File: src/rtl/rx_stream_packetizer.sv
// Streams one 1032-byte "from radio" UDP payload per grant from the RX I/Q FIFO.
// Optional RXSTREAM_SEQ_CLEAR_EN: clear the sequence counter while idle with run low.
module rx_stream_packetizer #(
  parameter int SAMPLES_PER_FRAME = 63,
  parameter int START_THRESHOLD   = 126,
  parameter int PAYLOAD_LEN       = 1032
) (
  input  logic        clk,
  input  logic        reset_n,
  input  logic        run,
  input  logic        have_ip,
  input  logic        udp_tx_enable,
  output logic        udp_tx_request,
  output logic [7:0]  udp_tx_data,
  output logic [10:0] udp_tx_length,
  input  logic [47:0] rx_data,
  output logic        rx_request,
  input  logic [10:0] rx_length
);

  localparam int          FRAME_LEN = 8 + 8 * SAMPLES_PER_FRAME;
  localparam logic [10:0] LAST      = 11'(PAYLOAD_LEN - 1);

  typedef enum logic [1:0] {IDLE, REQUEST, SEND} state_e;

  state_e      state_q;
  logic [10:0] cnt_q;
  logic [31:0] seq_q;
  logic [39:0] hold_q;
  logic        req_q, rxreq_q;
  logic [7:0]  data_q;

  logic [10:0] nxt, off;
  logic [7:0]  data_d;
  logic        rxreq_d, first_d, start_d;

  // Offset of byte k inside its 512-byte frame (only meaningful for k >= 8).
  function automatic logic [10:0] frame_off(input logic [10:0] k);
    logic [10:0] m;
    m = k - 11'd8;
    return (m >= 11'(FRAME_LEN)) ? m - 11'(FRAME_LEN) : m;
  endfunction

  function automatic logic sample_start(input logic [10:0] k);
    logic [10:0] o;
    o = frame_off(k);
    return (k >= 11'd8) && (k < 11'(PAYLOAD_LEN)) && (o >= 11'd8) && (o[2:0] == 3'd0);
  endfunction

  assign nxt     = cnt_q + 11'd1;
  assign off     = frame_off(nxt);
  assign start_d = run && have_ip && (rx_length >= 11'(START_THRESHOLD));

  always_comb begin
    data_d  = 8'h00;
    first_d = sample_start(nxt);
    rxreq_d = sample_start(nxt + 11'd2);
    if (nxt < 11'd8) begin
      case (nxt[2:0])
        3'd0:    data_d = 8'hEF;
        3'd1:    data_d = 8'hFE;
        3'd2:    data_d = 8'h01;
        3'd3:    data_d = 8'h06;
        3'd4:    data_d = seq_q[31:24];
        3'd5:    data_d = seq_q[23:16];
        3'd6:    data_d = seq_q[15:8];
        default: data_d = seq_q[7:0];
      endcase
    end else if (off < 11'd3) begin
      data_d = 8'h7F;
    end else if (off >= 11'd8) begin
      // The first byte of a sample comes straight off the FIFO; the rest from the hold register.
      case (off[2:0])
        3'd0:    data_d = rx_data[47:40];
        3'd1:    data_d = hold_q[39:32];
        3'd2:    data_d = hold_q[31:24];
        3'd3:    data_d = hold_q[23:16];
        3'd4:    data_d = hold_q[15:8];
        3'd5:    data_d = hold_q[7:0];
        default: data_d = 8'h00;
      endcase
    end
  end

  always_ff @(posedge clk or negedge reset_n) begin
    if (!reset_n) begin
      state_q <= IDLE;
      cnt_q   <= '0;
      seq_q   <= '0;
      hold_q  <= '0;
      req_q   <= 1'b0;
      rxreq_q <= 1'b0;
      data_q  <= 8'h00;
    end else begin
      case (state_q)
        IDLE: begin
          rxreq_q <= 1'b0;
          if (start_d) begin
            state_q <= REQUEST;
            req_q   <= 1'b1;
          end
`ifdef RXSTREAM_SEQ_CLEAR_EN
          if (!run) seq_q <= '0;
`endif
        end
        REQUEST: begin
          if (udp_tx_enable) begin
            state_q <= SEND;
            req_q   <= 1'b0;
            cnt_q   <= '0;
            data_q  <= 8'hEF;
          end
        end
        SEND: begin
          if (cnt_q == LAST) begin
            state_q <= IDLE;
            seq_q   <= seq_q + 32'd1;
            data_q  <= 8'h00;
            rxreq_q <= 1'b0;
          end else begin
            cnt_q   <= nxt;
            data_q  <= data_d;
            rxreq_q <= rxreq_d;
            if (first_d) hold_q <= rx_data[39:0];
          end
        end
        default: state_q <= IDLE;
      endcase
    end
  end

  assign udp_tx_request = req_q;
  assign udp_tx_data    = data_q;
  assign udp_tx_length  = 11'(PAYLOAD_LEN);
  assign rx_request     = rxreq_q;

endmodule

File: config.mk
export PLATFORM = ihp-sg13g2
export DESIGN_NAME = rx_stream_packetizer
export DESIGN_NICKNAME = d
export VERILOG_FILES = /design/src/rtl/rx_stream_packetizer.sv
export SDC_FILE = /design/constraint.sdc
export NUM_CORES = 1
export LEC_CHECK = 0
export BUFFER_PORTS_ARGS = -buffer_cell sg13g2_buf_2
export CAP_MARGIN = 40
export CORE_MARGIN = 25
export CORE_UTILIZATION = 45
export CTS_CLUSTER_SIZE = 7
export DETAILED_ROUTE_END_ITERATION = 10
export PLACE_DENSITY = 0.71
export SYNTH_ARGS = -nofsm -noshare
export SYNTH_HDL_FRONTEND = slang
export SYNTH_SLANG_ARGS = --single-unit
File: constraint.sdc
create_clock -name clk -period 1.5 [get_ports clk]
set_input_delay 0.45 -clock clk [delete_from_list [all_inputs] [get_ports clk]]
set_output_delay 0.45 -clock clk [all_outputs]
set_load 0.005 [all_outputs]
==> results of run 1 <==
-- logic make-up (layout without fill, tap and decap cells) --
kind of cell / Yosys count / after routing
AOI/OAI and AO/OA: 110 / 110
buffers and inverters: 58 / 189
xor gates and xnor gates: 35 / 35
other: 2 / 11
and+or+nand+nor: 151 / 151
DFF: 95 / 95
muxes: 54 / 54
-- cell usage in the layout, fill, tap and decap left out, drive strengths merged --
cell type	count
nor3	9
tielo	9
nand3b	1
dfrbpq	95
xor2	11
o21ai	49
nand2b	9
nand4	8
a21oi	25
mux4	1
nor4	5
a221oi	8
inv	14
and3	8
nand2	27
and4	3
mux2	53
or2	3
and2	11
or4	2
a22oi	19
xnor2	24
nand3	23
nor2	35
nor2b	7
buf	175
a21o	9
tiehi	2
-- cell type report --
class	instances	area, um2	area share (%)
timing repair buffer	158	1380	12.6
clock inverter	1	5.44	0.0497
sequential	95	4660	42.5
clock buffer	17	749	6.84
tie	11	79.8	0.728
multi-input combinational	350	4020	36.6
inverter	13	72.6	0.662
-- critical path, stage by stage, from the launching register on --
cell and delay (ps):
dfrbpq_1 220, buf_2 180, buf_1 180, buf_1 160
nand2b_1 80, o21ai_1 70, a21oi_1 100, o21ai_1 130
a21o_1 140, o21ai_1 60
-- power breakdown --
part	switching [mW]	internal [mW]
Combinational	1.07	0.825
Clock	0.748	1.60
Sequential	0.137	3.89
-- through the flow --
stage	hold WS, ps	power, mW	instance area (um2)
after floorplan	260	5.25	9220
after global placement	275	5.78	10100
after detailed placement	277	5.81	10100
after CTS	288	8.18	10800
after global routing	305	8.60	11000
final	284	8.27	11000
-- registers in the layout, indices dropped and copies added (netlist names) --
signal,flops
rx_request,1
state_q,2
hold_q,40
cnt_q,11
udp_tx_data,8
udp_tx_request,1
seq_q,32
-- layer usage --
layer / vias up / part of all wire [%] / GRT usage, %
Metal4: 0 / 4.0 / 0.218
Metal3: 126 / 48 / 11.7
Metal2: 1892 / 48 / 16.4
Metal5: - / 0 / 0
Metal1: 2127 / - / -
-- path summary, 6_finish.rpt --
kind                            from              to
max                         cnt_q[0]  udp_tx_data[2]
min                        seq_q[26]       seq_q[26]
max reg2reg                 cnt_q[0]  udp_tx_data[2]
min reg2reg                seq_q[26]       seq_q[26]
max in group asynchronous    reset_n      hold_q[20]
min in group asynchronous    reset_n       hold_q[1]
-- what timing repair did --
| item | CTS | global route |
|---|---|---|
| gates resized for setup | 0 | 8 |
| endpoints found under the setup margin | 0 | 33 |
| setup buffers | 0 | 8 |
==> results.txt, run 1 <==
----------------------------------------------------
[GRT]
  Pin count of the biggest net entering global routing ... 17
  Vias in the first global route ... 4314
  Initial antenna violation count ... 0
  Global routing usage summed across all routing layers ... 6.96%
  First-pass GRT wire length ... 29000 um
  Overflow after GRT ... 0

[Yosys]
  Proportion of synthesized chip area in sequential cells ... 50.8%
  Synth top area cells ... dfrbpq_1, mux2_1, o21ai_1
  Mapped cell area ... 9160 um2
  Top cells by instance count after synthesis ... dfrbpq_1, mux2_1, o21ai_1
  Most used DFF post-synth ... dfrbpq_1
  Post-synthesis area per instance ... 18.1 um2
  Number of synthesized register bits ... 95
  Library cell with the largest summed area after synthesis ... dfrbpq_1
  Ys Warns ... 1
  Simple-gate share of the synthesized area ... 15.2%
  Mux share of post-synthesis cell area ... 10.9%
  Dominant combinational cell family by area after synthesis ... simple AND/OR/NAND/NOR gates
  Area share of the largest cell type after synthesis ... 50.8%
  Fraction of the mapped netlist area in compound gates ... 12.2%
  Xor and xnor fraction of the mapped netlist area ... 5.55%
  Syn Inst Count ... 505
  Yosys cell types ... 38
  Cell with the most instances after synthesis ... dfrbpq_1

[STA]
  Max-fanout violation count ... 1
  F_max ... 697 MHz
  Max transition margin ... 87.2%
  Post-route clock period utilization ... 95.7%
  Final critical path time including I/O delays and setup ... 1440 ps
  Sum of negative setup slack ... 0 ps
  Count of final hold-check violations ... 0
  Final Max Slew Viols ... 0
  Slack of the critical path ... 64.4 ps
  Clk_skew ... 8.85 ps
  Slew @ Worst Pin ... 322 ps
  Final count of negative-setup-slack endpoints ... 0

[Floorplan]
  Height of the die ... 193 um
  Tap cell count ... 0
  Initial cell density of the core ... 46.1%
  Number of I/O pins ... 85
  Row count ... 37
  Area inside the core boundary ... 19900 um2
  Area of the die ... 37100 um2
  Die width ... 193 um

[Detailed routing]
  DRC ... 0
  Initial DRC Count ... 227
  Metal4 Wirelength ... 754 um
  Vias ... 4145
  Antenna viol nets, final ... 0
  WL Metal3 ... 9040 um
  Detailed-route vias per instance ... 6.43
  Drt total wl ... 18900 um
  DR pass1 iterations ... 5
  Metal2 WL ... 9130 um
  WL per Instance ... 29.3 um

[Cells and area]
  Fill cell count ... 1035
  Core occupancy in the finished layout ... 55.1%
  Fin cells ... 645
  Area overhead of the layout relative to synthesis ... 19.7%
  Number of inserted diodes ... 0
  Share of layout cells above drive strength 1 ... 19.7%
  Net count reported at finish ... 710

[Clocking]
  Total number of H-tree levels ... 4
  Clock sink count ... 95
  Maximum buffer depth of the clock tree ... 2
  Hold buffer count at cts ... 0
  CTS root buffer ... buf_8
  Clock latency on the worst-skew pair ... 300 ps
  Clock-pin transition on the worst setup and hold timing paths ... 30 ps
  CTS Buf Count ... 17
  Clock tree from TritonCTS ... built

[Run]
  MaxCap Viol Count ... 0

[Setup path]
  Startpoint class of the critical path ... register
  Required time of the critical path ... 1680 ps
  Reg-to-reg slack, setup ... 60 ps
  Worst Setup Path Type ... register to register
  Highest fanout seen on the critical path ... 8
  CP arrival ... 1610 ps
  Cell depth of the worst flop-to-flop path ... 9
  Category of the worst setup path capture point ... register

[Placement]
  Final weighted congestion in routability-driven placement ... 0.564
  Count of buffers from port buffering ... 72
  DP Worst Slack ... 75.3 ps
  Cell total after placement ... 619
  Detailed Place HPWL ... 14800 um

[Worst hold path]
  Worst Hold Path Cells ... 1
  Min-Delay Path Class ... register to register

[Power]
  IR drop worst, VDD ... 5.68 mV
  Leakage power ... 634 nW
  Pwr/cell area ... 755 nW/um2

[Outcome]
  Violations in the final reports ... max-fanout violations
  Outcome ... finished, violations left

----------------------------------------------------
(Power assumes the default switching activity.)
==> inputs of run 2 (changes only) <==
CTS_BUF_LIST = sg13g2_buf_2   (was unset)
SLEW_MARGIN = 20   (was unset)
==> results.txt, run 2 (same netlist as run 1, synthesis figures left out) <==
----------------------------------------------------
[Clocking]
  Clock tree from TritonCTS ... built
  Clock sink count ... 95 (unchanged)
  Clock latency on the worst-skew pair ... 350 ps (+50 ps)
  Maximum buffer depth of the clock tree ... 2 (unchanged)
  Hold buffer count at cts ... 0 (unchanged)
  Clock-pin transition on the worst setup and hold timing paths ... 80 ps (+50 ps)
  Total number of H-tree levels ... 4 (unchanged)
  CTS Buf Count ... 17 (unchanged)
  CTS root buffer ... buf_2

[Power]
  Pwr/cell area ... 636 nW/um2 (-16%)
  IR drop worst, VDD ... 5.05 mV (-11%)
  Design Power ... 6.57 mW (-21%)
  Leakage power ... 652 nW (+2.9%)

[Setup path]
  CP arrival ... 1650 ps (+40 ps)
  Worst Setup Path Type ... register to register
  Category of the worst setup path capture point ... register
  Required time of the critical path ... 1730 ps (+50 ps)
  Reg-to-reg slack, setup ... 80 ps (about the same)
  Highest fanout seen on the critical path ... 6 (-2)
  Critical-path cell with the highest stage delay ... dfrbpq_1
  CP Buf/Inv Count ... 2 (-1)
  Most used cell along the critical path ... buf_1
  Startpoint class of the critical path ... register
  Critical path's top delay family ... simple AND/OR/NAND/NOR gates
  Worst-path cell chain ... and3_1 > and4_1 > nand4_1 > buf_1 > nor3_2 > buf_1 > nand3_1 > xnor2_1
  Cell depth of the worst flop-to-flop path ... 8 (-1)
  CP peak stage delay ... 230 ps (about the same)
  Worst reg2reg path startpoint ... seq_q[5]
  Critical register-to-register path endpoint ... seq_q[23]

[GRT]
  Pin count of the biggest net entering global routing ... 17 (unchanged)
  Overflow after GRT ... 0 (unchanged)
  Vias in the first global route ... 4278 (-0.83%)
  First-pass GRT wire length ... 28200 um (-3.0%)
  Global routing usage summed across all routing layers ... 6.71% (-0.25 points)
  Initial antenna violation count ... 0 (unchanged)

[STA]
  Final count of negative-setup-slack endpoints ... 0 (unchanged)
  Max-fanout violation count ... 1 (unchanged)
  Final Max Slew Viols ... 0 (unchanged)
  Max transition margin ... 87.3% (+0.14 points)
  Clk_skew ... 13.9 ps (+5.05 ps)
  Final critical path time including I/O delays and setup ... 1420 ps (-14.5 ps)
  Unrepaired setup endpoints after global routing ... true
  F_max ... 704 MHz (+1.0%)
  Slew @ Worst Pin ... 319 ps (-3.56 ps)
  Post-route clock period utilization ... 94.7% (-0.97 points)
  Count of final hold-check violations ... 0 (unchanged)
  Worst hold slack ... 285 ps (+0.637 ps)

[Cells and area]
  Net count reported at finish ... 707 (-0.42%)
  Flip-flop count of the largest register after layout ... 40 (unchanged)
  Core occupancy in the finished layout ... 51.9% (-3.2 points)
  Register ranked first by flip-flop count ... hold_q
  Top flop regs ... hold_q x40, seq_q x32, cnt_q x11
  Area overhead of the layout relative to synthesis ... 12.7%
  Number of inserted diodes ... 0 (unchanged)
  Share of layout cells above drive strength 1 ... 19.5% (-0.22 points)
  Highest-count cells in the layout ignoring fill and taps ... buf_2, dfrbpq_1, buf_1
  Most frequent standard cell in the layout excluding fill and tap cells ... buf_2

[Worst hold path]
  Worst Hold Path Cells ... 2 (+1)
  Start point of the worst min-delay path ... rx_data[27]
  Min-Delay Path Class ... input port to register
  Capture endpoint of the worst hold path ... hold_q[27]

[Floorplan]
  Area inside the core boundary ... 19900 um2 (unchanged)
  Height of the die ... 193 um (unchanged)
  Die width ... 193 um (unchanged)
  Tap cell count ... 0 (unchanged)
  Row count ... 37 (unchanged)
  Number of I/O pins ... 85 (unchanged)
  Initial cell density of the core ... 46.1% (unchanged)
  Area of the die ... 37100 um2 (unchanged)

[Detailed routing]
  DR pass1 iterations ... 4 (-1)
  Drt total wl ... 18400 um (-3.0%)
  Detailed-route vias per instance ... 6.38 (-0.70%)
  WL per Instance ... 28.6 um (-2.6%)
  DRC ... 0 (unchanged)
  Antenna viol nets, final ... 0 (unchanged)
  Vias ... 4097 (-1.2%)
  Initial DRC Count ... 200 (-12%)

[Placement]
  Final weighted congestion in routability-driven placement ... 0.564 (unchanged)
  Detailed Place HPWL ... 14800 um (unchanged)
  Count of buffers from port buffering ... 72 (unchanged)

[Run]
  MaxCap Viol Count ... 0 (unchanged)

[Outcome]
  Outcome ... finished, violations left
  Violations in the final reports ... max-fanout violations

----------------------------------------------------
## run 2: cell count changes in the layout (fill, tap and decap cells not counted)
cell	previous run	this run
buf_1	59	60
buf_16	16	0
buf_2	94	109
buf_4	2	1
buf_8	4	2
dfrbpq_1	94	92
dfrbpq_2	1	3
## run 2: through the flow
stage               cell area (um2)  setup TNS, ps  cells  setup WS, ps
global route                  10300          -90.2    642         -37.6
floorplan                      9220              0    514           165
detailed placement            10100              0    619          75.3
global placement              10100              0    618           103
CTS                           10200              0    637          50.5
finish                        10300              0    642          78.9
## run 2: where the power goes
group | switching (mW) | internal, mW
combinational | 1.04 | 0.792
clock | 0.524 | 0.224
sequential | 0.137 | 3.85
total | 1.70 | 4.87
## run 2: area by class of cell
class,instances,area [um2]
Sequential cell,95,4660
Tie cell,11,79.8
Multi-Input combinational cell,350,4020
Clock inverter,1,5.44
Clock buffer,17,154
Fill cell,1091,9550
Inverter,13,72.6
Timing Repair Buffer,155,1330
## run 2: worst max-delay path by stage
| stage | startpoint | to | slack (ps) | cells past startpoint |
|---|---|---|---|---|
| finish | seq_q[5] | seq_q[23] | 80 | 8 |
| global route | seq_q[5] | seq_q[24] | -40 | 7 |
| CTS | cnt_q[1] | udp_tx_data[7] | 50 | 8 |
| detailed placement | cnt_q[1] | udp_tx_data[7] | 80 | 8 |
| global placement | cnt_q[2] | udp_tx_data[1] | 100 | 7 |
| floorplan | cnt_q[5] | seq_q[15] | 160 | 8 |
## run 2: per-layer routing
metal	global-route usage, %	wire length (um)	vias up
Metal5	0	33	-
Metal4	0.0970	310	4
Metal3	11.5	8980	76
Metal2	15.7	9040	1909
Metal1	-	-	2108
## run 2: what timing repair did
item | CTS | global route
endpoints found under the setup margin | 0 | 37
setup buffers | 0 | 5
resized for setup | 0 | 8
==> inputs of run 3 (changes only) <==
SETUP_SLACK_MARGIN = 0.2   (was unset)
==> results.txt, run 3 (same netlist as run 1, synthesis figures left out) <==
----------------------------------------------------
[GRT]
  Pin count of the biggest net entering global routing ... 17 (unchanged)
  First-pass GRT wire length ... 29000 um (+3.0%)
  Vias in the first global route ... 4372 (+2.2%)
  Overflow after GRT ... 0 (unchanged)
  Global routing usage summed across all routing layers ... 6.88% (+0.16 points)
  Initial antenna violation count ... 0 (unchanged)

[Detailed routing]
  DR pass1 iterations ... 4 (unchanged)
  Initial DRC Count ... 264 (+32%)
  Antenna viol nets, final ... 0 (unchanged)
  Detailed-route vias per instance ... 6.32 (-0.96%)
  WL per Instance ... 28.3 um (-1.1%)
  DRC ... 0 (unchanged)
  Drt total wl ... 19300 um (+5.4%)
  Vias ... 4323 (+5.5%)

[STA]
  Unrepaired setup endpoints after global routing ... true
  F_max ... 751 MHz (+6.8%)
  Max-fanout violation count ... 1 (unchanged)
  Final Max Slew Viols ... 0 (unchanged)
  Post-route clock period utilization ... 88.7% (-6.0 points)
  Slack of the critical path ... 169 ps (+90.2 ps)
  Final critical path time including I/O delays and setup ... 1330 ps (-90.2 ps)
  Slew @ Worst Pin ... 234 ps (-84.4 ps)
  Clk_skew ... 15.4 ps (+1.50 ps)
  Count of final hold-check violations ... 0 (unchanged)
  Max transition margin ... 90.7% (+3.4 points)
  Final count of negative-setup-slack endpoints ... 0 (unchanged)

[Floorplan]
  Initial cell density of the core ... 46.1% (unchanged)
  Height of the die ... 193 um (unchanged)
  Number of I/O pins ... 85 (unchanged)
  Die width ... 193 um (unchanged)
  Area of the die ... 37100 um2 (unchanged)
  Tap cell count ... 0 (unchanged)
  Row count ... 37 (unchanged)
  Area inside the core boundary ... 19900 um2 (unchanged)

[Clocking]
  Total number of H-tree levels ... 4 (unchanged)
  Clock sink count ... 95 (unchanged)
  CTS Buf Count ... 17 (unchanged)
  Clock tree from TritonCTS ... built
  Clock latency on the worst-skew pair ... 340 ps (about the same)
  Maximum buffer depth of the clock tree ... 2 (unchanged)
  CTS root buffer ... buf_2
  Clock-pin transition on the worst setup and hold timing paths ... 70 ps (about the same)

[Setup path]
  Startpoint class of the critical path ... register
  Category of the worst setup path capture point ... register
  Worst Setup Path Type ... register to register
  CP arrival ... 1540 ps (-110 ps)
  Highest fanout seen on the critical path ... 3 (-3)
  Required time of the critical path ... 1710 ps (-20 ps)

[Placement]
  Final weighted congestion in routability-driven placement ... 0.569 (+0.89%)
  Count of buffers from port buffering ... 72 (unchanged)
  DP Worst Slack ... -3.53 ps (-78.8 ps)
  Detailed Place HPWL ... 15200 um (+2.8%)

[Cells and area]
  Highest-count cells in the layout ignoring fill and taps ... buf_2, dfrbpq_1, buf_1
  Multi-input combinational cell area ... 4120 um2 (+2.5%)
  Fill cell count ... 1084 (-0.64%)
  Area overhead of the layout relative to synthesis ... 18.4%
  Number of inserted diodes ... 0 (unchanged)
  Most frequent standard cell in the layout excluding fill and tap cells ... buf_2
  Net count reported at finish ... 749 (+5.9%)
  Top flop regs ... hold_q x40, seq_q x32, cnt_q x11
  Register ranked first by flip-flop count ... hold_q
  Sequential cell area ... 4680 um2 (+0.43%)
  Flip-flop count of the largest register after layout ... 40 (unchanged)
  Share of layout cells above drive strength 1 ... 27.2% (+7.7 points)

[Worst hold path]
  Min-Delay Path Class ... register to register

[Power]
  IR drop worst, VDD ... 11.5 mV (+130%)
  Design Power ... 6.75 mW (+2.8%)
  Leakage power ... 622 nW (-4.7%)
  Pwr/cell area ... 622 nW/um2 (-2.2%)

[Outcome]
  Outcome ... finished, violations left
  Violations in the final reports ... max-fanout violations

[Run]
  MaxCap Viol Count ... 0 (unchanged)

----------------------------------------------------
run 3: cell types whose count changed in the layout (fill, tap and decap cells not counted), moves of 4 or more:
cell,delta
dfrbpq_2,+11
dfrbpq_1,-11
nor2_1,-7
buf_4,+5
nand2_2,+6
nor3_2,+4
buf_1,+17
nor2_2,+7
nand2_1,-6
nor3_1,-4
buf_2,+18
run 3: report_power, final:
| part | internal, mW | total [mW] | switching [mW] |
|---|---|---|---|
| sequential | 3.86 | 3.99 | 0.138 |
| clock | 0.224 | 0.737 | 0.513 |
| combinational | 0.926 | 2.02 | 1.09 |
| total | 5.01 | 6.75 | 1.74 |
run 3: layout make-up:
type | count | share of cell area (%)
flip-flops and latches | 95 | 43.1
multi-input cells | 350 | 37.9
repair buffers | 197 | 16.0
clock buffers | 17 | 1.42
tie cells | 11 | 0.736
inverters | 13 | 0.686
clock inverters | 1 | 0.0502
run 3: per-stage QoR:
step / instance area, um2 / util [%] / cells / TNS (ps) / hold slack (ps)
after global placement: 10100 / 50.6 / 617 / 0 / 275
after CTS: 10500 / 52.8 / 659 / 0 / 277
after floorplan: 9240 / - / 514 / 0 / 260
after detailed placement: 10100 / 50.7 / 618 / -9.97 / 288
final: 10800 / 54.6 / 684 / 0 / 291
after global routing: 10800 / 54.6 / 684 / 0 / 211
run 3: repair_timing:
action | CTS | global route
setup buffers | 23 | 25
hold buffers | 0 | 0
resized for setup | 27 | 53
setup endpoints to repair | 70 | 80
hold endpoints to repair | 0 | 0
pin swaps | 16 | 33
gates cloned | 0 | 0
run 3: per-layer routing:
layer	track usage [%]	wire length, um	up-vias
Metal4	0	727	6
Metal1	-	-	2191
Metal2	16.4	9390	1996
Metal3	11.6	9170	130
Metal5	0	51	-
run 3: worst max-delay path: stages, from the launching register on:
cell	delay (ps)
dfrbpq_2	210
nor4_2	180
and3_2	210
nand4_1	110
buf_2	120
nor4_2	130
nand3_1	140
xnor2_1	110
run 3: worst paths after layout:
kind	slack, ps	startpoint	endpoint	cells past startpoint
max	170	cnt_q[7]	seq_q[15]	7
max reg2reg	170	cnt_q[7]	seq_q[15]	7
max in group asynchronous	720	reset_n	hold_q[23]	3
min reg2reg	290	seq_q[26]	seq_q[26]	1
min in group asynchronous	360	reset_n	hold_q[16]	1
min	290	seq_q[26]	seq_q[26]	1
